File: src/rtl/dram_cmd_scheduler.sv
// Request queue and closed-page DDR4 command sequencer driven by trace time.
// Requests are admitted once simulation time reaches their trace time, queued
// in order, and the head request is walked through ACT -> RD/WR -> PRE with
// DRAM timing counted in CPU cycles (one DRAM cycle = two CPU cycles).

package dram_cmd_scheduler_pkg;
    localparam int ADDRESS_WIDTH = 33;

    typedef struct packed {
        logic                     op_ready_s;
        logic [31:0]              CPU_clock_count;
        logic [1:0]               opcode;
        logic [ADDRESS_WIDTH-1:0] address;
    } parser_out_struct;

    localparam logic [1:0] OP_READ   = 2'd0;
    localparam logic [1:0] OP_WRITE  = 2'd1;
    localparam logic [1:0] OP_IFETCH = 2'd2;

    localparam logic [1:0] CMD_ACT = 2'd0;
    localparam logic [1:0] CMD_RD  = 2'd1;
    localparam logic [1:0] CMD_WR  = 2'd2;
    localparam logic [1:0] CMD_PRE = 2'd3;
endpackage

module dram_cmd_scheduler
    import dram_cmd_scheduler_pkg::*;
#(
    parameter int DEPTH   = 16,
    parameter int T_RCD   = 24,
    parameter int T_CL    = 24,
    parameter int T_CWL   = 20,
    parameter int T_BURST = 4,
    parameter int T_RP    = 24
) (
    input  logic                       CPU_clock,
    input  logic                       rst,
    input  parser_out_struct           parser_output,
    output logic                       req_accept,
    output logic                       cmd_valid,
    output logic [1:0]                 cmd,
    output logic [1:0]                 cmd_bg,
    output logic [1:0]                 cmd_bank,
    output logic [14:0]                cmd_addr,
    output logic [31:0]                sim_time,
    output logic [$clog2(DEPTH+1)-1:0] q_count,
    output logic                       q_full,
    output logic                       q_empty
);

    localparam int PTR_W = $clog2(DEPTH);
    localparam int CNT_W = $clog2(DEPTH+1);

    localparam int MAX_A = (T_RCD > T_RP) ? T_RCD : T_RP;
    localparam int MAX_B = ((T_CL > T_CWL) ? T_CL : T_CWL) + T_BURST;
    localparam int MAX_T = (MAX_A > MAX_B) ? MAX_A : MAX_B;
    localparam int WAIT_W = $clog2(2*MAX_T+1);

    // Cycle counts after the issuing command at which the next step happens.
    localparam logic [WAIT_W-1:0] RCD_CYC = WAIT_W'(2*T_RCD);
    localparam logic [WAIT_W-1:0] RD_CYC  = WAIT_W'(2*(T_CL+T_BURST));
    localparam logic [WAIT_W-1:0] WR_CYC  = WAIT_W'(2*(T_CWL+T_BURST));
    localparam logic [WAIT_W-1:0] RP_LAST = WAIT_W'(2*T_RP-1);

    typedef enum logic [1:0] {
        S_IDLE      = 2'd0,
        S_WAIT_RCD  = 2'd1,
        S_WAIT_DATA = 2'd2,
        S_WAIT_RP   = 2'd3
    } state_t;

    typedef struct packed {
        logic        is_write;
        logic [14:0] row;
        logic [7:0]  col;
        logic [1:0]  bank;
        logic [1:0]  bg;
    } entry_t;

    state_t             state_q, state_d;
    logic [WAIT_W-1:0]  wait_q, wait_d;
    logic [31:0]        sim_time_q, sim_time_d;
    logic [PTR_W-1:0]   wr_ptr_q, rd_ptr_q;
    logic [CNT_W-1:0]   count_q, count_d;
    entry_t             mem_q [DEPTH];

    entry_t             new_entry;
    entry_t             head;
    logic               head_valid;
    logic               is_mem_op;
    logic               push;
    logic               pop;
    logic               skip;

    // Byte-within-burst address bits carry no command information.
    logic               unused_low_addr;
    assign unused_low_addr = ^parser_output.address[5:0];

    assign q_count = count_q;
    assign q_full  = (count_q == CNT_W'(DEPTH));
    assign q_empty = (count_q == '0);
    assign sim_time = sim_time_q;

    assign head       = mem_q[rd_ptr_q];
    assign head_valid = !q_empty;

    assign is_mem_op = (parser_output.opcode == OP_READ)  ||
                       (parser_output.opcode == OP_WRITE) ||
                       (parser_output.opcode == OP_IFETCH);

    // Admission: request time reached and room in the queue; a pop in the
    // same cycle does not free a slot for this request.
    assign req_accept = parser_output.op_ready_s &&
                        (parser_output.CPU_clock_count <= sim_time_q) &&
                        !q_full;
    assign push = req_accept && is_mem_op;

    assign new_entry.is_write = (parser_output.opcode == OP_WRITE);
    assign new_entry.row      = parser_output.address[32:18];
    assign new_entry.col      = parser_output.address[17:10];
    assign new_entry.bank     = parser_output.address[9:8];
    assign new_entry.bg       = parser_output.address[7:6];

    // Jump straight to the next request's trace time when nothing is pending.
    assign skip = q_empty && (state_q == S_IDLE) && parser_output.op_ready_s &&
                  ({1'b0, parser_output.CPU_clock_count} > ({1'b0, sim_time_q} + 33'd1));
    assign sim_time_d = skip ? parser_output.CPU_clock_count : sim_time_q + 32'd1;

    // Simulation time register.
    always_ff @(posedge CPU_clock) begin
        if (rst) begin
            sim_time_q <= '0;
        end else begin
            sim_time_q <= sim_time_d;
        end
    end

    // Occupancy next-state.
    always_comb begin
        count_d = count_q;
        case ({push, pop})
            2'b10:   count_d = count_q + CNT_W'(1);
            2'b01:   count_d = count_q - CNT_W'(1);
            default: count_d = count_q;
        endcase
    end

    // Queue pointers and occupancy.
    always_ff @(posedge CPU_clock) begin
        if (rst) begin
            wr_ptr_q <= '0;
            rd_ptr_q <= '0;
            count_q  <= '0;
        end else begin
            if (push) begin
                wr_ptr_q <= wr_ptr_q + PTR_W'(1);
            end
            if (pop) begin
                rd_ptr_q <= rd_ptr_q + PTR_W'(1);
            end
            count_q <= count_d;
        end
    end

    // Queue storage; contents are qualified by the occupancy count.
    always_ff @(posedge CPU_clock) begin
        if (push) begin
            mem_q[wr_ptr_q] <= new_entry;
        end
    end

    // FSM state and wait counter registers.
    always_ff @(posedge CPU_clock) begin
        if (rst) begin
            state_q <= S_IDLE;
            wait_q  <= '0;
        end else begin
            state_q <= state_d;
            wait_q  <= wait_d;
        end
    end

    // Command sequencing: next state, wait counter, command strobe and fields.
    always_comb begin
        state_d   = state_q;
        wait_d    = wait_q;
        pop       = 1'b0;
        cmd_valid = 1'b0;
        cmd       = 2'd0;
        cmd_bg    = 2'd0;
        cmd_bank  = 2'd0;
        cmd_addr  = 15'd0;
        case (state_q)
            S_IDLE: begin
                if (head_valid && !sim_time_q[0]) begin
                    cmd_valid = 1'b1;
                    cmd       = CMD_ACT;
                    cmd_bg    = head.bg;
                    cmd_bank  = head.bank;
                    cmd_addr  = head.row;
                    wait_d    = WAIT_W'(1);
                    state_d   = S_WAIT_RCD;
                end
            end
            S_WAIT_RCD: begin
                if (wait_q == RCD_CYC) begin
                    cmd_valid = 1'b1;
                    cmd       = head.is_write ? CMD_WR : CMD_RD;
                    cmd_bg    = head.bg;
                    cmd_bank  = head.bank;
                    cmd_addr  = {7'b0, head.col};
                    wait_d    = WAIT_W'(1);
                    state_d   = S_WAIT_DATA;
                end else begin
                    wait_d = wait_q + WAIT_W'(1);
                end
            end
            S_WAIT_DATA: begin
                if (wait_q == (head.is_write ? WR_CYC : RD_CYC)) begin
                    cmd_valid = 1'b1;
                    cmd       = CMD_PRE;
                    cmd_bg    = head.bg;
                    cmd_bank  = head.bank;
                    wait_d    = WAIT_W'(1);
                    state_d   = S_WAIT_RP;
                end else begin
                    wait_d = wait_q + WAIT_W'(1);
                end
            end
            S_WAIT_RP: begin
                // Pop one cycle early so the next ACT can go out exactly tRP after PRE.
                if (wait_q == RP_LAST) begin
                    pop     = 1'b1;
                    wait_d  = '0;
                    state_d = S_IDLE;
                end else begin
                    wait_d = wait_q + WAIT_W'(1);
                end
            end
            default: begin
                state_d = S_IDLE;
                wait_d  = '0;
            end
        endcase
    end

endmodule

File: config.mk
export PLATFORM = ihp-sg13g2
export DESIGN_NAME = dram_cmd_scheduler
export DESIGN_NICKNAME = d
export VERILOG_FILES = /design/src/rtl/dram_cmd_scheduler.sv
export SDC_FILE = /design/constraint.sdc
export NUM_CORES = 1
export LEC_CHECK = 0
export ABC_AREA = 1
export BUFFER_PORTS_ARGS = -buffer_cell sg13g2_buf_4
export CORE_AREA = 25 25 370 287
export CTS_CLUSTER_DIAMETER = 120
export CTS_CLUSTER_SIZE = 4
export DETAILED_ROUTE_END_ITERATION = 10
export DIE_AREA = 0 0 395 312
export GPL_TIMING_DRIVEN = 0
export PLACE_DENSITY = 0.75
export SYNTH_ARGS = -nofsm -noshare
export SYNTH_HDL_FRONTEND = slang
export SYNTH_SLANG_ARGS = --single-unit
File: constraint.sdc
create_clock -name CPU_clock -period 7.3 [get_ports CPU_clock]
set_clock_uncertainty 0.1 [all_clocks]
set_input_delay 1.46 -clock CPU_clock [delete_from_list [all_inputs] [get_ports CPU_clock]]
set_output_delay 1.46 -clock CPU_clock [all_outputs]
set_load 0.05 [all_outputs]
==> metrics, run 1 <==
CTS Buffer Depth 4; leading area contributor after synthesis dfrbpq_1; Commonest cells post-synth 669 x o21ai_1, 628 x nand2_1, 505 x dfrbpq_1, 346 x inv_1, 268 x a21oi_1; CTS clk-pin slew, worst paths 0.02 ns; post-synth top area share 0.5078; routed via count 27,190; Die Wd 395 µm; initial antenna violation count 0; Mean Syn Cell Area 14.61 µm²; max-cap violation count 0; Seq/Total Area, Yosys 0.5078; Antenna Nets Post-Route 0; power per standard cell area 154.7 nW/µm²; CP arrival between 3 and 4 ns; IO Pins 132; PnR worst setup slack 2.404 ns; xor/xnor share of the synthesized area 0.01341; Final min period 4.896 ns; CP max FO 8; clock latency on the worst-skew pair 0.39 ns; slew at the pin closest to its max-slew limit 0.7084 ns; GPL Wtd Cong 0.5285; root buffer cell buf_16; overall power between 9 and 10 mW; GR Metal3 Demand/Resource 0.2761; Metal4 Usage GRT 0.01753; status complete, but fails checks; Resize count post-CTS 0; Remaining Overflow, GRT 0; post-synthesis compound-gate area fraction 0.1762; HP Class flip-flop to flip-flop; pre-CTS WS 2.559 ns; global-route wire length before repair 216,100 µm; final hold vios 0; Fmax between 200 and 250 MHz; DRC marker count from the first detailed-route iteration approximately 2,600; crit path kind flip-flop to output port; DRT Wirelength 151,500 µm; Crit path required time between 5 and 6 ns; RSZ-0062 raised after global routing no; Vias/cell roughly 6.2; Ant. Diodes 0; core area between 80,000 and 90,000 µm²; Post-synth top flop dfrbpq_1; worst hold slack ~0.19 ns; max-fanout violation count 1; Starting Density 0.5508; largest net degree at the start of global routing 17; die area between 100,000 and 150,000 µm²; leakage 2008 nW; # setup viols final 0; TritonCTS Buffers ~180; layout cell share with drive strength beyond 1 0.1120; Synth warnings 1; global-route usage over all layers 0.1576; violated checks max-fanout violations; # DRC 0; Startpoint Class flip-flop; number of H-tree levels 5; n_taps 0; Max-slew headroom 0.7175; via count of the first global-routing pass between 20,000 and 30,000; TritonCTS clock tree built; combinational family with the most area after synthesis simple AND/OR/NAND/NOR gates; Die Ht 312 µm; Final Max Tran Viols 0; Global Route Metal2 Usage 0.3346; post-synthesis simple-gate area fraction 0.2041; 1st-pass router iterations 5; PortBufs 123; Hold Buf Count CTS 0; mux cell area share after synthesis 0; flops & latches, synth 505; Clock Sinks between 500 and 600; maximum VDD drop 0.007344 V; Finished Cell Area 63,860 µm²; Crit. End Element output port; synthesis-to-finish area growth 31.07%; Std-Cell Rows 68; setup TNS 0 ns; nets 4,437; GR peak layer Metal2; Wirelength per Cell 34.68 µm; synth unique cells 34; placed inst area 55,820 µm²; postcts setup bufs 0; Post-Synthesis Cells 3,334; synthesized area around 50,000 µm²; period utilisation layout 0.6706; Post-DP HPWL 115,800 µm; ranking of synthesized cells by area dfrbpq_1 51%, o21ai_1 12%, nand2_1 9.4%; top-count cell post-synth o21ai_1
[area by class of cell]
| type | instances | area, µm² |
|---|---|---|
| flip-flops and latches | 505 | 24740 |
| fillers | 4026 | 24600 |
| multi-input cells | 2209 | 19180 |
| clock buffers | 177 | 8029 |
| tie cells | 505 | 3665 |
| repair buffers | 351 | 3440 |
| plain buffers | 271 | 2898 |
| inverters | 348 | 1898 |
| clock inverters | 2 | 12.70 |
[worst max-delay path, stage by stage, from the launching register on]
cell	delay, ns
dfrbpq_1	0.16
buf_1	0.10
buf_1	0.20
buf_1	0.12
buf_1	0.15
buf_1	0.15
buf_1	0.22
buf_1	0.23
buf_1	0.37
buf_1	0.23
buf_1	0.34
o21ai_1	0.14
nand3_1	0.07
nand3_1	0.09
a21oi_1	0.18
buf_4	0.20
[placed cells by master, fill, tap and decap left out, types with 15 or more instances in the layout]
master / n
xnor2_1: 34
nand3_1: 240
buf_1: 389
nand2_1: 628
buf_4: 204
nor3_1: 29
buf_16: 181
o21ai_1: 669
inv_1: 347
nand2_2: 52
nor2_1: 125
dfrbpq_1: 505
a21oi_1: 268
nand2b_1: 49
tiehi: 505
nor2b_1: 42
buf_2: 15
[power breakdown]
part	switching [mW]	internal, mW
Clock	1.26	3.52
Sequential	0.0797	4.04
Combinational	0.612	0.374
Total	1.95	7.93
[stage by stage]
| stage | instances | util |
|---|---|---|
| final | 4368 | 0.7219 |
| after detailed placement | 4189 | 0.6310 |
| after CTS | 4368 | 0.7219 |
| after floorplan | 3838 | - |
| after global placement | 3961 | 0.6123 |
| after global routing | 4368 | 0.7219 |
[registers in the layout, summed over array words and instances, names as in the netlist, named ones only]
| signal | cells |
|---|---|
| q_count | 5 |
| mem_q | 448 |
| sim_time | 32 |
| rd_ptr_q | 4 |
| state_q | 2 |
| wr_ptr_q | 4 |
| wait_q | 6 |
[logic make-up (layout without fill, tap and decap cells)]
| family | Yosys count | in the layout |
|---|---|---|
| AOI/OAI and AO/OA | 944 | 944 |
| xor gates and xnor gates | 45 | 45 |
| buffers and inverters | 619 | 1149 |
| DFF | 505 | 505 |
| other | 1 | 505 |
| and+or+nand+nor | 1220 | 1220 |
[path summary, 6_finish.rpt]
| check | from | end | slack (ns) | depth (start not counted) |
|---|---|---|---|---|
| setup / recovery | flip-flop | cmd_addr[9] | 2.40 | 15 |
| hold / removal | mem_q[3][9] | mem_q[3][9] | 0.19 | 2 |
| setup reg to reg | sim_time[1] | sim_time[28] | 3.31 | 24 |
| hold reg to reg | mem_q[3][9] | mem_q[3][9] | 0.19 | 2 |
[metal layers]
layer   routed length [µm]  vias up  part of all wire
Metal1                   -    12880                 -
Metal5                3294        -             0.022
Metal2               62370    12390              0.41
Metal4               14490      194             0.096
Metal3               71330     1726              0.47
Note: power is estimated with default switching activity, not from simulation.
==> run 2, diff against run 1 <==
PLACE_DENSITY = 0.78   (was 0.75)
clock period = 4.1 ns   (was 7.3 ns; I/O delays follow)
==> run 2 against run 1 <==
  * The run still ends with max-fanout violations unresolved
  * Global-route usage is essentially flat
  * Sequential power grew 78%
  * Worst hold slack worse by 0.0049 ns
  * Sequential cell count unchanged
  * Routed wire length up 0.63%
  * Core utilization about the same
  * Setup slack worse by 2.3 ns
  * Count of clock-buffer cells in the layout stayed put
  * Via count is 0.78% higher
  * First-iteration DRC count decreased by 2.2%
  * Critical path depth stayed put
  * Largest power group unchanged
  * Highest routed layer unchanged
==> metrics, run 2 (same netlist as run 1, synthesis figures left out) <==
CTS Buffer Depth 4; power per standard cell area around 280 nW/µm²; period utilisation layout 0.9678; 1st-pass router iterations 5; Fmax 252.0 MHz; Std-Cell Rows between 60 and 70; Hold Buf Count CTS 0; leakage 2016 nW; Ant. Diodes 0; commonest cells after routing, fill and taps aside 669 x o21ai_1, 628 x nand2_1, 505 x dfrbpq_1, 505 x tiehi, 371 x buf_1; nets about 4,400; max FFs per register 448; hold path start rd_ptr_q[3]; core area 88,460 µm²; crit path kind flip-flop to output port; Starting Density 0.5508; DRC marker count from the first detailed-route iteration 2,512; DRT Wirelength 152,400 µm; root buffer cell buf_16; # DRC 0; global-route usage over all layers 0.1580; Remaining Overflow, GRT 0; TritonCTS clock tree built; routed via count 27,400; slew at the pin closest to its max-slew limit 0.6412 ns; most common cell after layout, fill and taps aside o21ai_1; max-fanout violation count 1; Crit path required time 3.18 ns; Die Wd 395 µm; IO Pins roughly 130; maximum VDD drop 0.006070 V; Post-DP HPWL 115,500 µm; largest net degree at the start of global routing 17; Hold EP rd_ptr_q[3]; # setup viols final 0; R2R setup slack between 0.3 and 0.4 ns; number of H-tree levels 5; die area 123,200 µm²; via count of the first global-routing pass 26,320; HP Class flip-flop to flip-flop; hold depth 1; Final Max Tran Viols 0; final hold vios 0; synthesis-to-finish area growth 31.15%; Clock Sinks 505; Crit. End Element output port; Antenna Nets Post-Route 0; layout cell share with drive strength beyond 1 0.1161; max-cap violation count 0; PortBufs ~120; largest reg by FF count mem_q; reg2reg start sim_time[1]; CTS clk-pin slew, worst paths 0.02 ns; Die Ht between 300 and 400 µm; Startpoint Class flip-flop; CP arrival 3.05 ns; TritonCTS Buffers 176; r2r worst-path depth 24; Final min period 3.968 ns; Final Util 0.7223; setup TNS 0 ns; GPL Wtd Cong 0.5303; n_taps 0; status complete, but fails checks; Max-slew headroom 0.7443; clock latency on the worst-skew pair approximately 0.4 ns; Vias/cell 6.273; global-route wire length before repair 216,500 µm; violated checks max-fanout violations; initial antenna violation count 0; RSZ-0062 raised after global routing no; worst reg2reg endpoint sim_time[1]; CP max FO 8; # fillers between 3,000 and 4,000; Wirelength per Cell 34.90 µm
==> run 2: changes by cell type in the layout (fill, tap and decap cells not counted) <==
cell	before	now
buf_1	389	371
buf_2	15	32
buf_4	204	205
==> run 2: power breakdown <==
group | internal (mW) | switching, mW
logic | 0.664 | 1.09
registers | 7.19 | 0.142
clock network | 6.26 | 2.23
==> run 2: final cells by class <==
type	instances	area [µm²]	area share
clock inverter	2	12.70	0.0001988
clock buffer	177	8029	0.1256
inverter	348	1898	0.02970
multi-input combinational	2209	19180	0.3002
timing repair buffer	351	3476	0.05440
sequential	505	24740	0.3872
tie	505	3665	0.05736
buffer	271	2899	0.04537
==> run 2: timing repair <==
item                       in CTS  in global routing
pin swaps                       0                  1
gates cloned                    0                  0
setup buffers                   0                  0
setup endpoints to repair       7                 31
resized for setup               2                 17
==> run 2: stage by stage <==
stage	cell area (µm²)	worst slack (ns)	power, mW	hold slack [ns]	instances
2_1_floorplan	52380	1.162	8.531	0.1571	3838
3_3_place_gp	54170	0.6172	9.001	0.1748	3961
3_5_place_dp	55820	0.02184	9.071	0.1748	4189
4_1_cts	63870	0.002534	17.49	0.1857	4368
5_1_grt	63900	0.001155	17.95	0.1895	4368
6_report	63900	0.1321	17.58	0.1805	4368
==> run 2: worst max-delay path by stage <==
stage	start	endpoint	slack, ns
6_report	flip-flop	cmd_addr[5]	0.13
4_1_cts	flip-flop	cmd_addr[10]	0.003
3_5_place_dp	parser_output[64]	mem_q[1][7]	0.02
3_3_place_gp	parser_output[64]	mem_q[1][18]	0.62
2_1_floorplan	q_count[0]	cmd_bank[0]	1.16
5_1_grt	flip-flop	cmd_addr[13]	0.001
==> run 2: metal layers <==
| metal | wire length, µm | track usage | vias up |
|---|---|---|---|
| Metal5 | 2977 | 0.005688 | - |
| Metal4 | 15860 | 0.01774 | 193 |
| Metal3 | 71170 | 0.2769 | 1868 |
| Metal2 | 62420 | 0.3370 | 12470 |
| Metal1 | - | - | 12870 |
==> run 2: critical path, stage by stage, from the launching register on <==
cell and delay [ns]:
dfrbpq_1 0.16, buf_1 0.10, buf_1 0.19, buf_1 0.13, buf_1 0.20, buf_1 0.18
buf_1 0.22, buf_1 0.22, buf_2 0.21, a21oi_1 0.11, o21ai_1 0.09, nand3_1 0.10
nand3_1 0.09, nand3_1 0.32, o21ai_1 0.16, buf_4 0.18
==> run 3, diff against run 2 <==
PLACE_DENSITY = 0.75   (was 0.78)
clock period = 3.8 ns   (was 4.1 ns; I/O delays follow)
==> run 3 against run 2 <==
  * Global-route usage about the same
  * Sequential power is 7.8% higher
  * Largest power group unchanged
  * The flow still finishes with violations (max-fanout violations)
  * Worst hold slack better by 0.0048 ns
==> metrics, run 3 (same netlist as run 1, synthesis figures left out) <==
status complete, but fails checks; violated checks max-fanout violations; setup TNS 0 ns; crit-path leading delay family simple AND/OR/NAND/NOR gates; Reg power frac 0.417; R2R setup slack 0.30 ns; DRT Wirelength ~150,000 µm; CP max FO 8; Fmax between 200 and 300 MHz; Clk pwr share 0.483; routed via count 27,260; commonest cells after routing, fill and taps aside 669 x o21ai_1, 628 x nand2_1, 505 x dfrbpq_1, 505 x tiehi, 354 x buf_1; CP arrival 3.82 ns; pre-CTS WS -0.2408 ns; via count of the first global-routing pass 26,270; Max-slew headroom 0.7199; maximum VDD drop between 0.01 and 0.015 V; max-fanout violation count 1; placed inst area 55,820 µm²; TritonCTS clock tree built; power per standard cell area roughly 300 nW/µm²; number of H-tree levels 5; CP bufs+invs 10; Hold Buf Count CTS 0; worst reg2reg endpoint mem_q[7][25]; Die Ht 312 µm; Final Non-Filler Cells approximately 4,400; crit path kind primary input to flip-flop; Final Max Tran Viols 0; HP Class flip-flop to flip-flop; IO Pins approximately 130; CP max stage delay around 0.28 ns; slowest library cell on the worst path buf_1; CTS Buffer Depth 4; cell chain of the critical path buf_4 -> inv_1 -> nor2_1 -> or2_1 -> buf_1 -> nor3_1 -> nand4_1 -> buf_4 -> nor2_1 -> nand4_1 -> nand2_2 -> nand3_1 -> nor2_1 -> inv_2 -> nor2_1 -> buf_4 -> nand2_2 -> buf_4 -> buf_1 -> buf_4 -> buf_1 -> nand2_1 -> o21ai_1; n_taps 0; Post-DP HPWL roughly 120,000 µm; Startpoint Class primary input; hold path start mem_q[3][9]; most common cell after layout, fill and taps aside o21ai_1; Starting Density 0.5508; max FFs per register 448; Antenna Nets Post-Route 0; Internal around 15 mW; core area between 80,000 and 90,000 µm²; final hold vios 0; global-route usage over all layers 0.1577; clock latency on the worst-skew pair 0.39 ns; reg2reg start sim_time[29]; hold depth 2; PnR worst setup slack 0.1212 ns; # DRC 0; CTS clk-pin slew, worst paths about 0.020 ns; global-route wire length before repair 216,100 µm; most frequent CP cell buf_4; Hold EP mem_q[3][9]; Ant. Diodes 0; nets 4,445; leakage 1999 nW; P_sw approximately 3.8 mW; TritonCTS Buffers 176; DRC marker count from the first detailed-route iteration between 2,000 and 3,000; max-cap violation count 0; synthesis-to-finish area growth 31.51%; worst setup path startpoint parser_output[64]; Remaining Overflow, GRT 0; r2r worst-path depth 23; Final min period 3.679 ns; Std-Cell Rows 68; slew at the pin closest to its max-slew limit between 0.7 and 0.8 ns; largest net degree at the start of global routing 17; PortBufs 123; Die Wd 395 µm; Clock Sinks 505; Wirelength per Cell between 30 and 40 µm; 1st-pass router iterations 5; period utilisation layout 0.9681; Crit path required time 3.94 ns; die area 123,200 µm²; GPL Wtd Cong around 0.53; Vias/cell 6.229; largest reg by FF count mem_q; overall power 18.99 mW; Crit. End Element flip-flop; combinational power share 0.100; initial antenna violation count 0; Finished Cell Area ~64,000 µm²; layout cell share with drive strength beyond 1 0.1220; # setup viols final 0; DP Cell Count 4,189; Sw Share 0.1978; root buffer cell buf_16
==> run 3: cell types whose count changed in the layout (fill, tap and decap cells not counted), sizes merged <==
cell,before,now
buf,799,807
==> run 3: how the worst max path moves through the flow <==
stage / slack [ns] / depth (start not counted) / to
after global placement: 0.36 / 19 / mem_q[7][27]
after global routing: -0.02 / 22 / mem_q[7][2]
after detailed placement: -0.24 / 20 / mem_q[15][16]
after floorplan: 0.92 / 14 / cmd_bank[0]
after CTS: 0.002 / 15 / cmd_addr[7]
final: 0.12 / 23 / mem_q[7][25]
==> run 3: power by group through the flow <==
stage / logic [mW] / registers (mW) / clock network (mW)
after floorplan: 1.15 / 8.06 / 0
after global placement: 1.77 / 7.95 / 0
after detailed placement: 1.83 / 7.95 / 0
after CTS: 1.86 / 7.91 / 9.11
after global routing: 2.06 / 7.94 / 9.38
final: 1.90 / 7.91 / 9.18
==> run 3: per-stage QoR <==
step	utilization	hold WS [ns]
after floorplan	-	0.1571
after global placement	0.6123	0.1746
after detailed placement	0.6310	0.1792
after CTS	0.7224	0.1865
after global routing	0.7243	0.1962
final	0.7243	0.1854
==> run 3: routing by layer <==
| layer | wire length [µm] | vias up | GRT usage |
|---|---|---|---|
| Metal5 | 2932 | - | 0.007242 |
| Metal4 | 14240 | 158 | 0.01781 |
| Metal3 | 71780 | 1763 | 0.2762 |
| Metal2 | 62850 | 12440 | 0.3346 |
| Metal1 | - | 12900 | - |
==> run 3: area by class of cell <==
| cell class | count | area (µm²) |
|---|---|---|
| Clock inverter | 2 | 12.70 |
| Buffer | 271 | 2908 |
| Timing Repair Buffer | 359 | 3640 |
| Fill cell | 4013 | 24390 |
| Inverter | 348 | 1901 |
| Clock buffer | 177 | 8029 |
| Multi-Input combinational cell | 2209 | 19180 |
| Sequential cell | 505 | 24740 |
| Tie cell | 505 | 3665 |
==> run 3: what timing repair did <==
item                       in CTS  in global routing
pin swaps                       1                  8
gates cloned                    0                  0
resized for setup              20                 31
setup endpoints to repair      31                 92
setup buffers                   0                  8
==> run 3: tightest hold or removal path, cell delays in order, from the launching register on <==
cell and delay (ns):
dfrbpq_1 0.17, nand2_1 0.04, o21ai_1 0.04
